This design was run with modified .lib files in place of the original ASAP7 PDK's. Gate delays, capacitances and power were changed (see the excerpt below), so these are not the results of the original ASAP7. The PDK's .lef, .gds and wire RC files are unchanged.

**src/rtl/lcd_pattern_engine.sv**
```systemverilog
// Full-screen test-pattern source for the SPI LCD path: CASET/RASET/RAMWR window header, then RGB565 pixels.
// Optional build macro LCD_PATTERN_CHECKER_EN blacks out alternate 16x16 tiles (checkerboard).
module lcd_pattern_engine #(
  parameter int H_RES        = 240,
  parameter int V_RES        = 320,
  parameter int NUM_PATTERNS = 8,
  parameter int DWELL_CYCLES = 150000000
) (
  input  logic       clk_50MHz,
  input  logic       rst_n,
  input  logic       init_done,
  input  logic       wr_done,
  input  logic       pause,
  input  logic       next_req,
  output logic [8:0] data,
  output logic       en_write,
  output logic [2:0] pattern_id,
  output logic       frame_done
);

  typedef enum logic [1:0] {IDLE, WIN, PIX, FEND} state_t;

  localparam logic [11:0] H_LAST     = 12'(H_RES - 1);
  localparam logic [11:0] V_LAST     = 12'(V_RES - 1);
  localparam logic [2:0]  PAT_LAST   = 3'(NUM_PATTERNS - 1);
  localparam int          DW         = (DWELL_CYCLES > 1) ? $clog2(DWELL_CYCLES) : 1;
  localparam logic [DW-1:0] DWELL_LAST = DW'(DWELL_CYCLES - 1);

  state_t        state, state_nx;
  logic [3:0]    win_cnt;
  logic [11:0]   x_cnt, y_cnt;
  logic          lo_byte;
  logic [DW-1:0] dwell_cnt;
  logic          pending;

  logic          accept, last_pix_byte;
  logic          timer_run, timer_wrap, advance_req;
  logic [8:0]    win_byte;
  logic [15:0]   colour, pixel;

  assign accept        = en_write & wr_done;
  assign last_pix_byte = lo_byte && (x_cnt == H_LAST) && (y_cnt == V_LAST);
  assign timer_run     = (state != IDLE) && !pause;
  assign timer_wrap    = timer_run && (dwell_cnt == DWELL_LAST);
  assign advance_req   = timer_wrap | next_req;

  always_comb begin
    case (win_cnt)
      4'd0:    win_byte = 9'h02A;
      4'd3:    win_byte = {5'b1_0000, H_LAST[11:8]};
      4'd4:    win_byte = {1'b1, H_LAST[7:0]};
      4'd5:    win_byte = 9'h02B;
      4'd8:    win_byte = {5'b1_0000, V_LAST[11:8]};
      4'd9:    win_byte = {1'b1, V_LAST[7:0]};
      4'd10:   win_byte = 9'h02C;
      default: win_byte = 9'h100;
    endcase
  end

  always_comb begin
    case (pattern_id)
      3'd0:    colour = 16'hF800;
      3'd1:    colour = 16'h07E0;
      3'd2:    colour = 16'h001F;
      3'd3:    colour = 16'hFFE0;
      3'd4:    colour = 16'hFFFF;
      3'd5:    colour = 16'h07FF;
      3'd6:    colour = 16'h781F;
      default: colour = 16'hF81F;
    endcase
  end

`ifdef LCD_PATTERN_CHECKER_EN
  assign pixel = (x_cnt[4] ^ y_cnt[4]) ? 16'h0000 : colour;
`else
  assign pixel = colour;
`endif

  always_comb begin
    // NOTE: every output gets a default first so no path through the case infers a latch.
    state_nx   = state;
    en_write   = 1'b0;
    data       = 9'h000;
    frame_done = 1'b0;
    case (state)
      IDLE: if (init_done) state_nx = WIN;
      WIN: begin
        en_write = 1'b1;
        data     = win_byte;
        if (accept && win_cnt == 4'd10) state_nx = PIX;
      end
      PIX: begin
        en_write = 1'b1;
        data     = {1'b1, lo_byte ? pixel[7:0] : pixel[15:8]};
        if (accept && last_pix_byte) state_nx = FEND;
      end
      FEND: begin
        frame_done = 1'b1;
        state_nx   = WIN;
      end
      default: state_nx = IDLE;
    endcase
  end

  // NOTE: state registers use non-blocking assignments so every flop samples pre-edge values.
  always_ff @(posedge clk_50MHz or negedge rst_n) begin
    if (!rst_n) begin
      state      <= IDLE;
      win_cnt    <= '0;
      x_cnt      <= '0;
      y_cnt      <= '0;
      lo_byte    <= 1'b0;
      dwell_cnt  <= '0;
      pending    <= 1'b0;
      pattern_id <= '0;
    end else begin
      state <= state_nx;

      if (state == WIN && accept)
        win_cnt <= (win_cnt == 4'd10) ? 4'd0 : win_cnt + 4'd1;

      // Raster walk: x wraps at the line end and carries into y, so no divider is needed.
      if (state == PIX && accept) begin
        lo_byte <= ~lo_byte;
        if (lo_byte) begin
          if (x_cnt == H_LAST) begin
            x_cnt <= '0;
            y_cnt <= (y_cnt == V_LAST) ? 12'd0 : y_cnt + 12'd1;
          end else begin
            x_cnt <= x_cnt + 12'd1;
          end
        end
      end

      if (timer_run)
        dwell_cnt <= timer_wrap ? '0 : dwell_cnt + 1'b1;

      // Requests arriving in the frame-end cycle itself belong to the next frame.
      if (state == FEND) begin
        if (pending)
          pattern_id <= (pattern_id == PAT_LAST) ? 3'd0 : pattern_id + 3'd1;
        pending <= advance_req;
      end else if (advance_req) begin
        pending <= 1'b1;
      end
    end
  end

endmodule

```
**config.mk**
```make
export PLATFORM = asap7
export DESIGN_NAME = lcd_pattern_engine
export DESIGN_NICKNAME = d
export VERILOG_FILES = /design/src/rtl/lcd_pattern_engine.sv
export SDC_FILE = /design/constraint.sdc
export NUM_CORES = 1
export LEC_CHECK = 0
export BUFFER_PORTS_ARGS = -buffer_cell BUFx4_ASAP7_75t_R
export CAP_MARGIN = 10
export CORE_ASPECT_RATIO = 0.7
export CORE_MARGIN = 3
export CORE_UTILIZATION = 50
export CORNER = TC
export DETAILED_ROUTE_END_ITERATION = 10
export PLACE_DENSITY = 0.68
export SLEW_MARGIN = 15
export SYNTH_ARGS = -nofsm -noshare
export SYNTH_HDL_FRONTEND = slang
export SYNTH_SLANG_ARGS = --single-unit
export TC_NLDM_LIB_FILES = /design/modified/asap7sc7p5t_AO_RVT_TT_nldm_211120.lib /design/modified/asap7sc7p5t_INVBUF_RVT_TT_nldm_220122.lib /design/modified/asap7sc7p5t_OA_RVT_TT_nldm_211120.lib /design/modified/asap7sc7p5t_SIMPLE_RVT_TT_nldm_211120.lib /design/modified/asap7sc7p5t_SEQ_RVT_TT_nldm_220123.lib
```
**constraint.sdc**
```tcl
# times in ps, capacitances in fF
create_clock -name clk_50MHz -period 382 [get_ports clk_50MHz]
set_clock_uncertainty 20 [all_clocks]
set_input_delay 114.6 -clock clk_50MHz [delete_from_list [all_inputs] [get_ports clk_50MHz]]
set_output_delay 114.6 -clock clk_50MHz [all_outputs]
set_load 5 [all_outputs]
```
**asap7_excerpts/config.mk**
```make
# Excerpt of asap7/config.mk
# A value set with ?= is a default, which the design's own settings replace.
export DONT_USE_CELLS          = *x1p*_ASAP7* *xp*_ASAP7*
export DONT_USE_CELLS          += SDF* ICG*
export IO_PLACER_H             ?= M4
export IO_PLACER_V             ?= M5
export PLACE_DENSITY ?= 0.60
export MIN_ROUTING_LAYER       ?= M2
export MIN_CLK_ROUTING_LAYER   ?= M4
export MAX_ROUTING_LAYER       ?= M7
```
**asap7_excerpts/tech.lef**
```lef
# Excerpt of asap7/lef/asap7_tech_1x_201209.lef
LAYER M1
  TYPE ROUTING ;
  DIRECTION VERTICAL ;
  PITCH 0.036 ;
  WIDTH 0.018 ;
END M1
LAYER M2
  TYPE ROUTING ;
  DIRECTION HORIZONTAL ;
  WIDTH 0.018 ;
  PITCH 0.045 0.036 ;
END M2
LAYER M3
  TYPE ROUTING ;
  DIRECTION VERTICAL ;
  PITCH 0.036 ;
  WIDTH 0.018 ;
END M3
LAYER M4
  TYPE ROUTING ;
  DIRECTION HORIZONTAL ;
  PITCH 0.048 ;
  WIDTH 0.024 ;
END M4
LAYER M5
  TYPE ROUTING ;
  DIRECTION VERTICAL ;
  PITCH 0.048 ;
  WIDTH 0.024 ;
END M5
LAYER M6
  TYPE ROUTING ;
  DIRECTION HORIZONTAL ;
  PITCH 0.064 ;
  WIDTH 0.032 ;
END M6
LAYER M7
  TYPE ROUTING ;
  DIRECTION VERTICAL ;
  PITCH 0.064 ;
  WIDTH 0.032 ;
  TYPE ROUTING ;
  DIRECTION VERTICAL ;
END M7
# Excerpt of asap7/lef/asap7sc7p5t_28_R_1x_220121a.lef
SITE asap7sc7p5t
  CLASS CORE ;
  SIZE 0.054 BY 0.270 ;
END asap7sc7p5t
```
**asap7_excerpts/setRC.tcl**
```tcl
# Excerpt of asap7/setRC.tcl
# kohm/um and fF/um, for estimates until the routed wires are extracted.
set_layer_rc -layer M2 -resistance 4.62311E-02 -capacitance 1.84542E-01
set_layer_rc -layer M3 -resistance 3.63251E-02 -capacitance 1.53955E-01
set_layer_rc -layer M4 -resistance 2.03083E-02 -capacitance 1.89434E-01
set_layer_rc -layer M5 -resistance 1.93005E-02 -capacitance 1.71593E-01
set_layer_rc -layer M6 -resistance 1.18619E-02 -capacitance 1.76146E-01
set_layer_rc -layer M7 -resistance 1.25311E-02 -capacitance 1.47030E-01
set_wire_rc -signal -resistance 3.23151E-02 -capacitance 1.73323E-01
set_wire_rc -clock -resistance 5.13971E-02 -capacitance 1.44549E-01
```
**asap7_excerpts/modified/cells.lib**
```liberty
/* modified .lib (not the original values) */
/* An excerpt, not the whole library; the values are the modified ones that the flow read. It holds,
   for a selection of cell families, the type with the most instances after synthesis of the first
   run. It also covers part of the worst setup path after synthesis of the first run. Some of that
   path's arcs have their delay table, with only the index points near the path's slews and loads.
   Further tables are examples, with their first few index points only. Units and nominal
   conditions, the same in each file, are given once. Other cells, attributes and tables are
   omitted. */
/* /design/modified/asap7sc7p5t_AO_RVT_TT_nldm_211120.lib (modified) */
library (asap7sc7p5t_AO_RVT_TT_nldm_211120) {
  delay_model : table_lookup;
  capacitive_load_unit (1,ff);
  leakage_power_unit : "1pW";
  time_unit : "1ps";
  voltage_unit : "1V";
  nom_voltage : 0.7;
  lu_table_template (delay_template_7x7_x1) {
    variable_1 : input_net_transition;
    variable_2 : total_output_net_capacitance;
  }
  cell (AO21x1_ASAP7_75t_R) {
    area : 0.08748;
    leakage_power () {
      value : 128.613;
    }
    pin (Y) {
      direction : output;
      function : "(A1 * A2) + (B)";
      timing () {
        related_pin : "A2";
        timing_sense : positive_unate;
        timing_type : combinational;
        cell_fall (delay_template_7x7_x1) {
          index_1 ("40, 80");
          index_2 ("0.72, 1.44");
          values ( \
            "31.3865, 34.8731", \
            "38.9994, 42.6034" \
          );
        }
      }
    }
    pin (A1) {
      direction : input;
      capacitance : 0.806236;
    }
    pin (A2) {
      direction : input;
      capacitance : 0.826529;
    }
    pin (B) {
      direction : input;
      capacitance : 0.827569;
    }
  }
}
/* /design/modified/asap7sc7p5t_INVBUF_RVT_TT_nldm_220122.lib (modified) */
library (asap7sc7p5t_INVBUF_RVT_TT_nldm_211120) {
  lu_table_template (delay_template_7x7_x1) {
    variable_1 : input_net_transition;
    variable_2 : total_output_net_capacitance;
  }
  cell (BUFx2_ASAP7_75t_R) {
    area : 0.0729;
    leakage_power () {
      value : 145.976;
    }
    pin (Y) {
      direction : output;
      function : "A";
      timing () {
        related_pin : "A";
        timing_sense : positive_unate;
        timing_type : combinational;
        cell_rise (delay_template_7x7_x1) {
          index_1 ("10, 20, 40");
          index_2 ("2.88, 5.76, 11.52");
          values ( \
            "24.4456, 31.219, 43.8772", \
            "28.0665, 34.6886, 47.3439", \
            "34.144, 40.8352, 53.5446" \
          );
        }
      }
    }
    pin (A) {
      direction : input;
      capacitance : 0.710591;
    }
  }
  cell (INVx1_ASAP7_75t_R) {
    area : 0.04374;
    leakage_power () {
      value : 35.8112;
    }
    pin (Y) {
      direction : output;
      function : "!A";
      timing () {
        related_pin : "A";
        timing_sense : negative_unate;
        timing_type : combinational;
        cell_fall (delay_template_7x7_x1) {
          index_1 ("20, 40");
          index_2 ("5.76, 11.52");
          values ( \
            "23.5424, 39.4391", \
            "29.7916, 45.6067" \
          );
        }
      }
    }
    pin (A) {
      direction : input;
      capacitance : 0.663323;
    }
  }
}
/* /design/modified/asap7sc7p5t_OA_RVT_TT_nldm_211120.lib (modified) */
library (asap7sc7p5t_OA_RVT_TT_nldm_211120) {
  lu_table_template (delay_template_7x7_x1) {
    variable_1 : input_net_transition;
    variable_2 : total_output_net_capacitance;
  }
  cell (OAI21x1_ASAP7_75t_R) {
    area : 0.11664;
    leakage_power () {
      value : 78.4476;
    }
    pin (Y) {
      direction : output;
      function : "(!A1 * !A2) + (!B)";
      timing () {
        related_pin : "A1";
        timing_sense : negative_unate;
        timing_type : combinational;
        cell_rise (delay_template_7x7_x1) {
          index_1 ("5, 10, 20");
          index_2 ("0.72, 1.44, 2.88");
          values ( \
            "6.50891, 8.30428, 11.8674", \
            "7.46462, 9.27801, 12.8637", \
            "9.44698, 11.3545, 14.9526" \
          );
        }
      }
    }
    pin (A1) {
      direction : input;
      capacitance : 1.35713;
    }
    pin (A2) {
      direction : input;
      capacitance : 1.16205;
    }
    pin (B) {
      direction : input;
      capacitance : 1.52584;
    }
  }
}
/* /design/modified/asap7sc7p5t_SIMPLE_RVT_TT_nldm_211120.lib (modified) */
library (asap7sc7p5t_SIMPLE_RVT_TT_nldm_211120) {
  lu_table_template (delay_template_7x7_x1) {
    variable_1 : input_net_transition;
    variable_2 : total_output_net_capacitance;
  }
  power_lut_template (power_template_7x7_x1) {
    variable_1 : input_transition_time;
    variable_2 : total_output_net_capacitance;
  }
  cell (AND2x2_ASAP7_75t_R) {
    area : 0.08748;
    leakage_power () {
      value : 92.8673;
    }
    pin (Y) {
      direction : output;
      function : "(A * B)";
      timing () {
        related_pin : "B";
        timing_sense : positive_unate;
        timing_type : combinational;
        cell_fall (delay_template_7x7_x1) {
          index_1 ("10, 20");
          index_2 ("1.44, 2.88, 5.76");
          values ( \
            "15.5234, 17.8571, 21.8284", \
            "18.2794, 20.5979, 24.5801" \
          );
        }
      }
    }
    pin (A) {
      direction : input;
      capacitance : 0.594491;
    }
    pin (B) {
      direction : input;
      capacitance : 0.647376;
    }
  }
  cell (NAND2x1_ASAP7_75t_R) {
    area : 0.08748;
    leakage_power () {
      value : 76.6378;
    }
    pin (Y) {
      direction : output;
      function : "(!A) + (!B)";
      timing () {
        related_pin : "A";
        timing_sense : negative_unate;
        timing_type : combinational;
        cell_rise (delay_template_7x7_x1) {
          index_1 ("5, 10");
          index_2 ("0.72, 1.44, 2.88");
          values ( \
            "6.12249, 7.87137, 11.2825", \
            "7.13457, 8.94086, 12.3406" \
          );
        }
      }
    }
    pin (A) {
      direction : input;
      capacitance : 1.01989;
    }
    pin (B) {
      direction : input;
      capacitance : 1.02004;
    }
  }
  cell (NOR2x1_ASAP7_75t_R) {
    area : 0.08748;
    leakage_power () {
      value : 41.852;
    }
    pin (Y) {
      direction : output;
      function : "(!A * !B)";
      timing () {
        related_pin : "A";
        timing_sense : negative_unate;
        timing_type : combinational;
        cell_rise (delay_template_7x7_x1) {
          index_1 ("5, 10, 20");
          index_2 ("0.72, 1.44");
          values ( \
            "9.59102, 12.4904", \
            "11.1448, 14.0671", \
            "13.6119, 16.8636" \
          );
        }
      }
    }
    pin (A) {
      direction : input;
      capacitance : 1.16158;
    }
    pin (B) {
      direction : input;
      capacitance : 1.17993;
    }
  }
  cell (OR3x1_ASAP7_75t_R) {
    area : 0.08748;
    leakage_power () {
      value : 50.3811;
    }
    pin (Y) {
      direction : output;
      function : "(A) + (B) + (C)";
      timing () {
        related_pin : "A";
        timing_sense : positive_unate;
        timing_type : combinational;
        cell_rise (delay_template_7x7_x1) {
          index_1 ("5, 10");
          index_2 ("0.72, 1.44, 2.88");
          values ( \
            "8.11587, 9.98265, 13.5302", \
            "9.13804, 11.0013, 14.5545" \
          );
        }
      }
      internal_power () {
        related_pin : "C";
        rise_power (power_template_7x7_x1) {
          index_1 ("5, 10, 20");
          index_2 ("0.72, 1.44, 2.88");
          values ( \
            "0.123646, 0.128819, 0.133283", \
            "0.119087, 0.124164, 0.129437", \
            "0.114342, 0.118312, 0.12265" \
          );
        }
      }
    }
    pin (A) {
      direction : input;
      capacitance : 0.845858;
    }
    pin (B) {
      direction : input;
      capacitance : 0.790879;
    }
    pin (C) {
      direction : input;
      capacitance : 0.791288;
    }
  }
  cell (TIEHIx1_ASAP7_75t_R) {
    area : 0.04374;
    leakage_power () {
      value : 0.640088;
    }
    pin (H) {
      direction : output;
      function : "1";
    }
  }
  cell (XOR2x2_ASAP7_75t_R) {
    area : 0.16038;
    leakage_power () {
      value : 220.151;
    }
    pin (Y) {
      direction : output;
      function : "(A * !B) + (!A * B)";
      timing () {
        related_pin : "A";
        timing_sense : positive_unate;
        timing_type : combinational;
        when : "!B";
        cell_rise (delay_template_7x7_x1) {
          index_1 ("5, 10, 20");
          index_2 ("1.44, 2.88");
          values ( \
            "16.5741, 19.385", \
            "17.442, 20.251", \
            "19.0514, 21.8472" \
          );
        }
      }
      internal_power () {
        related_pin : "B";
        when : "!A";
        rise_power (power_template_7x7_x1) {
          index_1 ("5, 10, 20");
          index_2 ("1.44, 2.88");
          values ( \
            "0.182214, 0.187913", \
            "0.179636, 0.185649", \
            "0.177071, 0.182425" \
          );
        }
      }
    }
    pin (A) {
      direction : input;
      capacitance : 1.07738;
    }
    pin (B) {
      direction : input;
      capacitance : 1.13728;
    }
  }
}
/* /design/modified/asap7sc7p5t_SEQ_RVT_TT_nldm_220123.lib (modified) */
library (asap7sc7p5t_SEQ_RVT_TT_nldm_220123) {
  lu_table_template (delay_template_7x7) {
    variable_1 : input_net_transition;
    variable_2 : total_output_net_capacitance;
  }
  power_lut_template (passive_power_template_7x1) {
    variable_1 : input_transition_time;
  }
  cell (DFFASRHQNx1_ASAP7_75t_R) {
    area : 0.37908;
    leakage_power () {
      value : 256.814;
    }
    pin (QN) {
      direction : output;
      function : "IQN";
      timing () {
        related_pin : "CLK";
        timing_sense : non_unate;
        timing_type : rising_edge;
        cell_rise (delay_template_7x7) {
          index_1 ("5, 10");
          index_2 ("0.72, 1.44");
          values ( \
            "56.4146, 62.1199", \
            "58.3118, 64.0152" \
          );
        }
      }
    }
    pin (CLK) {
      direction : input;
      capacitance : 0.453641;
      internal_power () {
        when : "(!D * !RESETN * !SETN * !QN)";
        rise_power (passive_power_template_7x1) {
          index_1 ("5, 10");
          values ( \
            "0.347118, 0.34334" \
          );
        }
      }
    }
    pin (D) {
      direction : input;
      capacitance : 0.550445;
    }
    pin (RESETN) {
      direction : input;
      capacitance : 0.724994;
    }
    pin (SETN) {
      direction : input;
      capacitance : 1.05786;
    }
    ff (IQN,IQNN) {
      clear : "!SETN";
      clocked_on : "CLK";
      next_state : "!D";
      preset : "!RESETN";
    }
  }
}
```
(results with the modified .lib)
## Cells and area after synthesis of the first run, for the excerpt's cell types

Cells by type:

| cell type | count | area of all instances (um2) |
|---|---|---|
| DFFASRHQNx1 | 63 | 23.882 |
| OR3x1 | 31 | 2.712 |
| XOR2x2 | 29 | 4.651 |
| INVx1 | 27 | 1.181 |
| OAI21x1 | 16 | 1.866 |
| AND2x2 | 16 | 1.400 |
| AO21x1 | 14 | 1.225 |
| NAND2x1 | 9 | 0.787 |
| NOR2x1 | 7 | 0.612 |
| BUFx2 | 4 | 0.292 |
| TIEHIx1 | 1 | 0.044 |
| types not in the excerpt (21) | 103 | 11.606 |
| total | 320 | 50.257 |

## Slew, load and delay along the worst setup path after synthesis of the first run

OpenSTA, ideal clock, no wires.

- Path kind: reg-to-output
- Launch clock arrival: 0.0 ps

Arc by arc:

| cell type | pins | edge in and out | slew at the input (ps) | load (fF) | cell delay (ps) |
|---|---|---|---|---|---|
| DFFASRHQNx1 | CLK to QN | rise to rise | 0.0 | 0.71 | 54.4 |
| BUFx2 | A to Y | rise to rise | 20.9 | 6.69 | 37.0 |
| INVx1 | A to Y | rise to fall | 36.3 | 6.50 | 30.7 |
| AO21x1 | A2 to Y | fall to fall | 41.3 | 0.75 | 31.8 |
| AO221x1 | B1 to Y | fall to fall | 12.7 | 0.65 | 31.6 |
| AND2x2 | B to Y | fall to fall | 13.6 | 2.38 | 18.0 |
| AO21x1 | B to Y | fall to fall | 9.8 | 5.00 | 41.6 |

- Arrival time: 245.1 ps
- Data required time: 247.4 ps
- Path slack: 2.3 ps

(results with the modified .lib)
==> results of run 1 <==
==> metrics by stage <==
step / hold WS [ps] / setup TNS, ps / instances / setup slack (ps) / util (%)
floorplan: 45.7 / 0 / 382 / 2.25 / -
global placement: 49.3 / 0 / 471 / 12.0 / 59.4
detailed placement: 49.0 / 0 / 471 / 8.69 / 59.4
CTS: 48.4 / -453 / 496 / -57.8 / 62.4
global route: 45.5 / -559 / 499 / -69.6 / 63.0
finish: 45.4 / -452 / 499 / -58.8 / 63.0
==> report_power, final <==
group | internal (mW) | leakage [nW] | switching (mW) | total, mW
Combinational | 0.228 | 26.8 | 0.198 | 0.425
Clock | 0.0754 | 1.82 | 0.0733 | 0.149
Sequential | 0.273 | 10.2 | 0.0435 | 0.316
Total | 0.576 | 38.8 | 0.314 | 0.890
==> Yosys cell counts, drive strengths merged <==
master     number
AOI21           1
OA21           10
NAND2           9
AO32            5
OR4            12
OAI21          16
NAND3           1
OA211           3
XNOR2          11
XOR2           29
AO22            1
BUF             7
OAI22           1
NOR3            3
AO221           1
TIEHI           1
AO21           15
AND4            8
OR3            31
NOR2            7
AND5            2
OR2            19
OR5             6
DFFASRHQN      63
AND2           16
AND3           15
INV            27
==> sequential cells by signal, indices dropped and copies added (netlist names) <==
name / cells
pending: 1
dwell_cnt: 28
win_cnt: 4
pattern_id: 3
y_cnt: 12
lo_byte: 1
state: 2
x_cnt: 12
==> cells by family (layout without fill, tap and decap cells) <==
kind of cell / after synthesis / in the layout
compound gates: 53 / 53
flops: 63 / 63
other cells: 1 / 63
simple gates: 129 / 129
xor+xnor: 40 / 40
buf+inv: 34 / 91
==> placed cells by master (no fill, tap or decap), drive strengths merged <==
cell | Yosys | final
AND2 | 16 | 16
AND3 | 15 | 15
AND4 | 8 | 8
AND5 | 2 | 2
AO21 | 15 | 15
AO22 | 1 | 1
AO221 | 1 | 1
AO32 | 5 | 5
AOI21 | 1 | 1
BUF | 7 | 60
DFFASRHQN | 63 | 63
INV | 27 | 31
NAND2 | 9 | 9
NAND3 | 1 | 1
NOR2 | 7 | 7
NOR3 | 3 | 3
OA21 | 10 | 10
OA211 | 3 | 3
OAI21 | 16 | 16
OAI22 | 1 | 1
OR2 | 19 | 19
OR3 | 31 | 31
OR4 | 12 | 12
OR5 | 6 | 6
TIEHI | 1 | 63
XNOR2 | 11 | 11
XOR2 | 29 | 29
==> worst min path at each step <==
stage                  from   endpoint  slack (ps)  cells after the start
floorplan           pending    pending          46                      2
detailed placement  pending    pending          49                      2
global placement    pending    pending          49                      2
CTS                 pending    pending          48                      2
global route          rst_n  y_cnt[11]          46                      1
finish                rst_n  y_cnt[11]          45                      1
==> routing by layer <==
metal / share of wire [%] / wire length (um) / global-route usage (%)
M7: 0 / 0 / 0
M6: 0 / 0 / 0
M5: 2.6 / 22 / 1.32
M4: 9.5 / 81 / 1.82
M3: 44 / 380 / 6.85
M2: 43 / 372 / 9.82
==> final cells by class <==
type	instances	area [um^2]	share of cell area (%)
multi-input cells	222	24.7	40.5
clock inverters	4	0.292	0.479
repair buffers	48	5.03	8.27
tie cells	63	2.76	4.53
clock buffers	12	1.27	2.08
well taps	60	1.75	2.87
flip-flops and latches	63	23.9	39.2
inverters	27	1.21	1.99
==> worst reg2reg max path, stage by stage, from the launching register on <==
cell	delay [ps]
DFFASRHQNx1	77
BUFx3	35
BUFx6f	25
BUFx3	23
AO21x2	29
OR4x1	46
OR2x6	25
OR5x1	47
OA211x2	32
==> repair_timing <==
action	CTS	global route
setup buffers	9	4
hold buffers	0	0
setup endpoints to repair	12	12
pin swaps	6	11
resized for setup	25	7
cloned	0	0
==> impl_metrics.tcl, run 1 <==
set metrics [dict create \
    status "finished, violations left" \
    violations "negative setup slack" \
    synth_adder_area_share_pct 0 \
    reg2regPathDepth 8 \
    syn_avg_cell_area_um2 0.157 \
    drc_errors 0 \
    syn_inst 320 \
    finalHoldViolCount 0 \
    rows 30 \
    layout-drive-gt1-share_pct 36.0 \
    clockBufferDepth 2 \
    dr_total_vias 3289 \
    fin_crit_sh_pct 115 \
    slew_viol_final 0 \
    place.gp.congestion 0.553 \
    cp.arrival_ps 306 \
    stdcell_area_um2 60.9 \
    ioPinCount 20 \
    cts_tree "done" \
    netlist.top_cell.by_area "DFFASRHQNx1" \
    place_area_um2 57.4 \
    crit_chain "INVx1 > AND2x2 > AO21x1 > AO32x1 > AO21x1 > BUFx6f" \
    setup_slack_ps -58.8 \
    synth_compound_area_share_pct 11.3 \
    min_path_type "primary input to asynchronous set/reset pin" \
    grt_pass1_wl_um 1380 \
    crit_required_ps 247 \
    initial_core_util_pct 52.0 \
    cap_violations 0 \
    synth-simple-area-share_pct 24.5 \
    synth_warnings 1 \
    root_buffer "BUFx4" \
    cts_buffers 9 \
    critPathLaunchType "flop" \
    rsz0062_at_grt "yes" \
    crit_path_start "win_cnt[2]" \
    grt_pass1_vias 2873 \
    worst_path_most_repeated_cell "AO21x1" \
    clk_pin_slew_worst_paths_ps 24 \
    synth_comb_area_leader "simple AND/OR/NAND/NOR gates" \
    track_usage_pct 4.03 \
    clk_latency_ps 72 \
    syn2layout_area_growth_pct 21.1 \
    ant_nets 0 \
    worst_path_largest_cell_delay_ps 78 \
    vias_per_cell 6.59 \
    cp.depth 6 \
    ys_seq_area_share_pct 47.5 \
    routed_wl_um 856 \
    coreArea_um2 96.7 \
    drt_iter0_drc 77 \
    crit_fanout 6 \
    firstDrtPassIters 4 \
    overflow 0 \
    fin_crit_ps 441 \
    powerDensity_nw_per_um2 14600 \
    setup_viol 9 \
    grt_max_degree 64 \
    die_h_um 14.4 \
    die_w_um 18.0 \
    n_fill_cell 521 \
    numClockSinks 63 \
    slowest_stage "DFFASRHQNx1" \
    cp.buffers_inverters 2 \
    max-slew-margin-rel_pct 47.4 \
    ys_ff_latch 63 \
    finalPower_mw 0.890 \
    yosysTopAreaCellShare_pct 47.5 \
    r2r_start "state[1]" \
    synth.distinct_cells 32 \
    crit_end "data[2]" \
    yosys.area_share.xor_xnor_pct 12.8 \
    ir_worst_vdd_uv 5260 \
    dieArea_um2 259 \
    reg2reg_to "dwell_cnt[23]" \
    wl_per_cell_um 1.72 \
    max_freq_ghz 2.27 \
    crit_path_end_kind "primary output" \
    syn_area_um2 50.3 \
    hpwl_um 610 \
    netlist_top_cells_area "DFFASRHQNx1 (48%), XOR2x2 (9.3%), OR3x1 (5.4%)" \
    worstMarginPinSlew_ps 168 \
    leakagePower_nw 38.8 \
    r2r_slack_ps 17 \
    crit_family "compound AO/OA/AOI/OAI gates" \
    htree_num_levels 3 \
    final_nets 440 \
    antenna_cells 0 \
    crit_type "flop to primary output" \
    port_buffers 19 \
]
Power figures use the tool's default switching activity.
==> inputs of run 2 (changes only) <==
--- a/config.mk
+++ b/config.mk
@@ -10,3 +10,2 @@
 export CORE_ASPECT_RATIO = 0.7
-export CORE_MARGIN = 3
 export CORE_UTILIZATION = 50
@@ -14,2 +13,3 @@
 export DETAILED_ROUTE_END_ITERATION = 10
+export MAX_ROUTING_LAYER = M5
 export PLACE_DENSITY = 0.68
==> constraint.sdc (replaced) <==
# times in ps, capacitances in fF
create_clock -name clk_50MHz -period 382 [get_ports clk_50MHz]
set_clock_uncertainty 20 [all_clocks]
set_input_delay 38.2 -clock clk_50MHz [delete_from_list [all_inputs] [get_ports clk_50MHz]]
set_output_delay 38.2 -clock clk_50MHz [all_outputs]
set_load 5 [all_outputs]
(results with the modified .lib)
==> run 2 against run 1 <==
The run still ends with negative setup slack unresolved. Sequential power hardly changed. Critical path depth stayed put. Cell area fell by 1.4%. Register-to-register slack better by 28 ps. Fmax up 15%. Clock-buffer cell count stayed put. Sequential share of layout area up 0.55 points. Via count grew 2.5%. Critical endpoint unchanged. Largest cell class unchanged.
==> impl_metrics.tcl, run 2 (synthesized netlist as in run 1, its figures left out) <==
set metrics [dict create \
    grt_use_m4_pct 3.11 \
    slew_viol_final 0 \
    hold_depth 3 \
    reg.largest.list "dwell_cnt (28), x_cnt (12), y_cnt (12)" \
    rows 30 \
    htree_num_levels 3 \
    ioPinCount 20 \
    port_buffers 19 \
    final_nets 437 \
    swShare_pct 35.8 \
    holdWs_ps 4.05 \
    grt_pass1_wl_um 1370 \
    grt_use_m3_pct 12.7 \
    crit_path_end_kind "primary output" \
    cts_buffers 9 \
    largest_register_ffs 28 \
    die_w_um 14.0 \
    fin_crit_ps 384 \
    reg2regPathDepth 7 \
    clockBufferDepth 2 \
    wl_per_cell_um 1.69 \
    dieArea_um2 145 \
    grt_pass1_vias 2950 \
    layout-drive-gt1-share_pct 35.1 \
    violations "negative setup slack" \
    ant_nets 0 \
    setup_viol 1 \
    crit_fanout 6 \
    rsz0062_at_grt "yes" \
    powerDensity_nw_per_um2 14100 \
    coreArea_um2 96.7 \
    use_m2_pct 18.7 \
    power.internal_mw 0.543 \
    firstDrtPassIters 2 \
    ir_worst_vdd_uv 4200 \
    worstMarginPinSlew_ps 105 \
    final_cell_mix "DFFASRHQNx1 (63), TIEHIx1 (63), OR3x1 (31), XOR2x2 (29), INVx1 (26)" \
    clk_pin_slew_worst_paths_ps 24 \
    grt_max_degree 64 \
    numClockSinks 63 \
    track_usage_pct 9.49 \
    antenna_cells 0 \
    leakagePower_nw 36.5 \
    top_register "dwell_cnt" \
    routed_wl_um 836 \
    drt_iter0_drc 53 \
    critPathLaunchType "flop" \
    p_comb_share_pct 44.3 \
    crit_type "flop to primary output" \
    place_area_um2 56.2 \
    max-slew-margin-rel_pct 67.3 \
    initial_core_util_pct 52.0 \
    die_h_um 10.4 \
    hpwl_um 581 \
    cts_tree "done" \
    place.gp.congestion 0.560 \
    crit_required_ps 324 \
    power_frac_seq_pct 37.8 \
    vias_per_cell 6.79 \
    overflow 0 \
    status "finished, violations left" \
    switchingPower_mw 0.302 \
    cap_violations 0 \
    min_path_type "primary input to flop" \
    r2r_slack_ps 45 \
    p_clk_share_pct 17.9 \
    root_buffer "BUFx4" \
    dr_total_vias 3370 \
    max_freq_ghz 2.61 \
    cp.arrival_ps 326 \
    drc_errors 0 \
    clk_latency_ps 73 \
    finalHoldViolCount 0 \
    setup_slack_ps -1.86 \
    pre_cts_ws_ps 56.3 \
    syn2layout_area_growth_pct 19.4 \
    fin_crit_sh_pct 100 \
    grt-busiest-layer "M2" \
    stdcell_area_um2 60.0 \
]
-- run 2: cell count changes in the layout (fill, tap and decap cells not counted), moves of 7 or more --
cell	before	now
BUFx2	0	7
BUFx3	28	18
BUFx4	16	25
BUFx6f	12	2
-- run 2: cell type report --
class / count / area, um^2
Timing Repair Buffer: 45 / 4.30
Sequential cell: 63 / 23.9
Multi-Input combinational cell: 222 / 24.5
Tap cell: 60 / 1.75
Clock inverter: 4 / 0.306
Clock buffer: 12 / 1.27
Fill cell: 490 / 36.7
Tie cell: 63 / 2.76
Inverter: 27 / 1.21
-- run 2: per-stage QoR --
| step | power [mW] | setup TNS, ps | std cells | utilization (%) |
|---|---|---|---|---|
| detailed placement | 0.656 | 0 | 457 | 58.1 |
| CTS | 0.824 | -5.71 | 489 | 61.2 |
| global route | 0.869 | -11.6 | 496 | 62.1 |
| finish | 0.845 | -1.86 | 496 | 62.1 |
| global placement | 0.655 | 0 | 457 | 58.1 |
| floorplan | 0.577 | 0 | 382 | - |
-- run 2: final timing paths --
path                             from             to
min                           wr_done     win_cnt[1]
max reg2reg                  state[0]  dwell_cnt[23]
min reg2reg                  y_cnt[6]       y_cnt[6]
min in group asynchronous       rst_n   dwell_cnt[9]
max                        win_cnt[3]        data[2]
max in group asynchronous       rst_n       y_cnt[4]
-- run 2: power by group through the flow --
stage,combinational (mW),sequential (mW),clock [mW]
floorplan,0.254,0.324,0
global placement,0.321,0.334,0
detailed placement,0.322,0.333,0
CTS,0.350,0.321,0.153
global route,0.387,0.322,0.160
finish,0.374,0.319,0.152
-- run 2: worst max-delay path, cell delays in order, from the launching register on --
cell         delay [ps]
DFFASRHQNx1          95
INVx2                22
AND3x4               23
AO21x1               24
AO32x1               34
AO21x1               29
BUFx6f               24
-- run 2: what timing repair did --
action	CTS	global route
hold buffers	8	0
setup endpoints to repair	7	4
pin swaps	0	3
setup buffers	8	7
cloned	0	0
hold endpoints to repair	70	0
-- run 2: layer usage --
layer,vias to the layer above,routed length [um],part of all wire (%)
M7,-,0,0
M2,1928,373,45
M4,21,57,6.8
M6,0,0,0
M1,1271,-,-
M5,0,14,1.7
M3,150,391,47
==> inputs of run 3 (changes only) <==
Settings changed: ABC_AREA set to 1.
(results with the modified .lib)
==> run 3 against run 2 <==
Clock power grew 4%. Largest cell class unchanged. Non-clock buffer count shrank 14. Global-route usage grew 0.83 points. The flow now finishes without violations. Highest routed layer unchanged. First-iteration DRC count grew 57%.
==> impl_metrics.tcl, run 3 <==
set metrics [dict create \
    final_cells 619 \
    synth.distinct_cells 28 \
    cts_tree "done" \
    clk_pin_slew_worst_paths_ps 23 \
    seq_area_um2 23.9 \
    track_usage_pct 10.3 \
    drt_iter0_drc 83 \
    setup_viol 0 \
    die_w_um 15.1 \
    grt_use_m4_pct 3.06 \
    crit_fanout 5 \
    status "finished clean" \
    critPathLaunchType "flop" \
    netlist.top_cell.by_area "DFFASRHQNx1" \
    grt_use_m3_pct 13.9 \
    synth_warnings 1 \
    overflow 0 \
    ir_worst_vdd_uv 4240 \
    syn2layout_area_growth_pct 14.2 \
    ys_ff_latch 63 \
    grt_pass1_wl_um 1730 \
    worstMarginPinSlew_ps 235 \
    syn_inst 448 \
    coreArea_um2 116 \
    powerDensity_nw_per_um2 17700 \
    max-slew-margin-rel_pct 26.4 \
    layout_commonest_cell "INVx1" \
    n_fill_cell 645 \
    finalHoldViolCount 0 \
    port_buffers 19 \
    yosys_most_used_dff "DFFASRHQNx1" \
    grt_max_degree 49 \
    wl_per_cell_um 1.67 \
    worst_path_largest_cell_delay_ps 89 \
    ioPinCount 20 \
    rows 33 \
    crit_type "flop to primary output" \
    slowest_stage "DFFASRHQNx1" \
    ys_seq_area_share_pct 39.9 \
    pre_cts_ws_ps 86.7 \
    firstDrtPassIters 4 \
    die_h_um 11.2 \
    root_buffer "BUFx4" \
    dr_total_vias 4012 \
    reg.largest.list "dwell_cnt (28), x_cnt (12), y_cnt (12)" \
    htree_num_levels 3 \
    routed_wl_um 1030 \
    synthTopCellsByCount "INVx1 (80), NAND2x1 (67), DFFASRHQNx1 (63)" \
    cap_violations 0 \
    yosysMostFrequentCell "INVx1" \
    syn_area_um2 59.9 \
    use_m2_pct 20.5 \
    final_cell_mix "INVx1 (81), NAND2x1 (67), DFFASRHQNx1 (63), TIEHIx1 (63), OR3x1 (51)" \
    dieArea_um2 168 \
    numClockSinks 63 \
    clk_latency_ps 72 \
    place.gp.congestion 0.618 \
    cp.arrival_ps 309 \
    fin_crit_sh_pct 96.1 \
    rsz0062_at_grt "no" \
    grt-busiest-layer "M2" \
    grt_pass1_vias 3714 \
    max_freq_ghz 2.72 \
    async_flop_share_pct 100 \
    crit_family "flip-flops" \
    crit_path_end_kind "primary output" \
    finalPower_mw 1.21 \
    multi_input_comb_area_um2 31.4 \
    top_register "dwell_cnt" \
    leakagePower_nw 40.2 \
    crit_chain "INVx1 > NAND2x1 > AO21x1 > AO21x1 > NAND2x1 > BUFx4" \
    initial_core_util_pct 51.7 \
    cp.buffers_inverters 2 \
    vias_per_cell 6.48 \
    hpwl_um 763 \
    slew_viol_final 0 \
    final_nets 554 \
    cts_buffers 9 \
    clockBufferDepth 2 \
    min_path_type "primary input to asynchronous set/reset pin" \
    layout-drive-gt1-share_pct 21.9 \
    netlist_top_cells_area "DFFASRHQNx1 (40%), NAND2x1 (9.8%), XOR2x2 (8.8%)" \
    place_inst 591 \
    fin_crit_ps 367 \
    ant_nets 0 \
    antenna_cells 0 \
    syn_avg_cell_area_um2 0.134 \
    largest_register_ffs 28 \
    crit_required_ps 324 \
    setup_tns_ps 0 \
    setup_slack_ps 15.0 \
    yosysTopAreaCellShare_pct 39.9 \
    drc_errors 0 \
]
-- run 3: power by group --
| part | switching [mW] | internal (mW) |
|---|---|---|
| Combinational | 0.316 | 0.269 |
| Clock | 0.0719 | 0.0861 |
| Sequential | 0.114 | 0.358 |
-- run 3: worst reg2reg max path, stage by stage (launching register included) --
cell	delay [ps]
DFFASRHQNx1	101
INVx3	20
NAND2x2	14
INVx6	17
NAND2x2	16
OR3x1	28
OR4x1	27
XOR2x2	26
-- run 3: final timing paths --
check,start,slack [ps],cells past startpoint,end
setup / recovery,pattern_id[1],15,6,data[0]
hold / removal,rst_n,2,4,dwell_cnt[13]
setup reg to reg,state[1],96,7,x_cnt[10]
hold reg to reg,x_cnt[3],48,1,x_cnt[3]
max in group asynchronous,rst_n,197,5,y_cnt[7]
min in group clk_50MHz,wr_done,7,4,win_cnt[0]
-- run 3: metal layers --
metal	up-vias	routed length (um)	part of all wire, %
M5	0	15	1.5
M3	183	453	44
M7	-	0	0
M6	0	0	0
M4	14	92	8.9
M1	1572	-	-
M2	2243	471	46
-- run 3: kinds of logic (layout without fill, tap and decap cells) --
family,after synthesis,count (layout),synth area share [%]
flops,63,63,39.9
compound gates,52,52,9.44
buf+inv,91,134,7.62
other cells,1,63,0.0730
xor+xnor,33,33,8.83
simple gates,208,208,34.2
-- run 3: area by class of cell --
type | count | share of cell area, %
multi-input cells | 293 | 45.9
flip-flops and latches | 63 | 34.9
inverters | 87 | 5.82
repair buffers | 31 | 4.15
tie cells | 63 | 4.03
well taps | 66 | 2.81
clock buffers | 14 | 2.19
clock inverters | 2 | 0.170
-- run 3: stage by stage --
stage                     util, %  hold slack, ps  instance area, um^2
after floorplan                 -           -5.08                 62.6
after CTS                    58.9           0.326                 68.3
after global placement       56.8            47.7                 65.9
after global routing         59.0            1.74                 68.4
final                        59.0            2.36                 68.4
after detailed placement     56.8            48.4                 65.9
-- run 3: what timing repair did --
item / 4_1_cts / 5_1_grt
hold buffers: 10 / 0
endpoints found under the hold margin: 72 / 0
gates resized for setup: 0 / 0
endpoints found under the setup margin: 0 / 4
setup buffers: 0 / 2
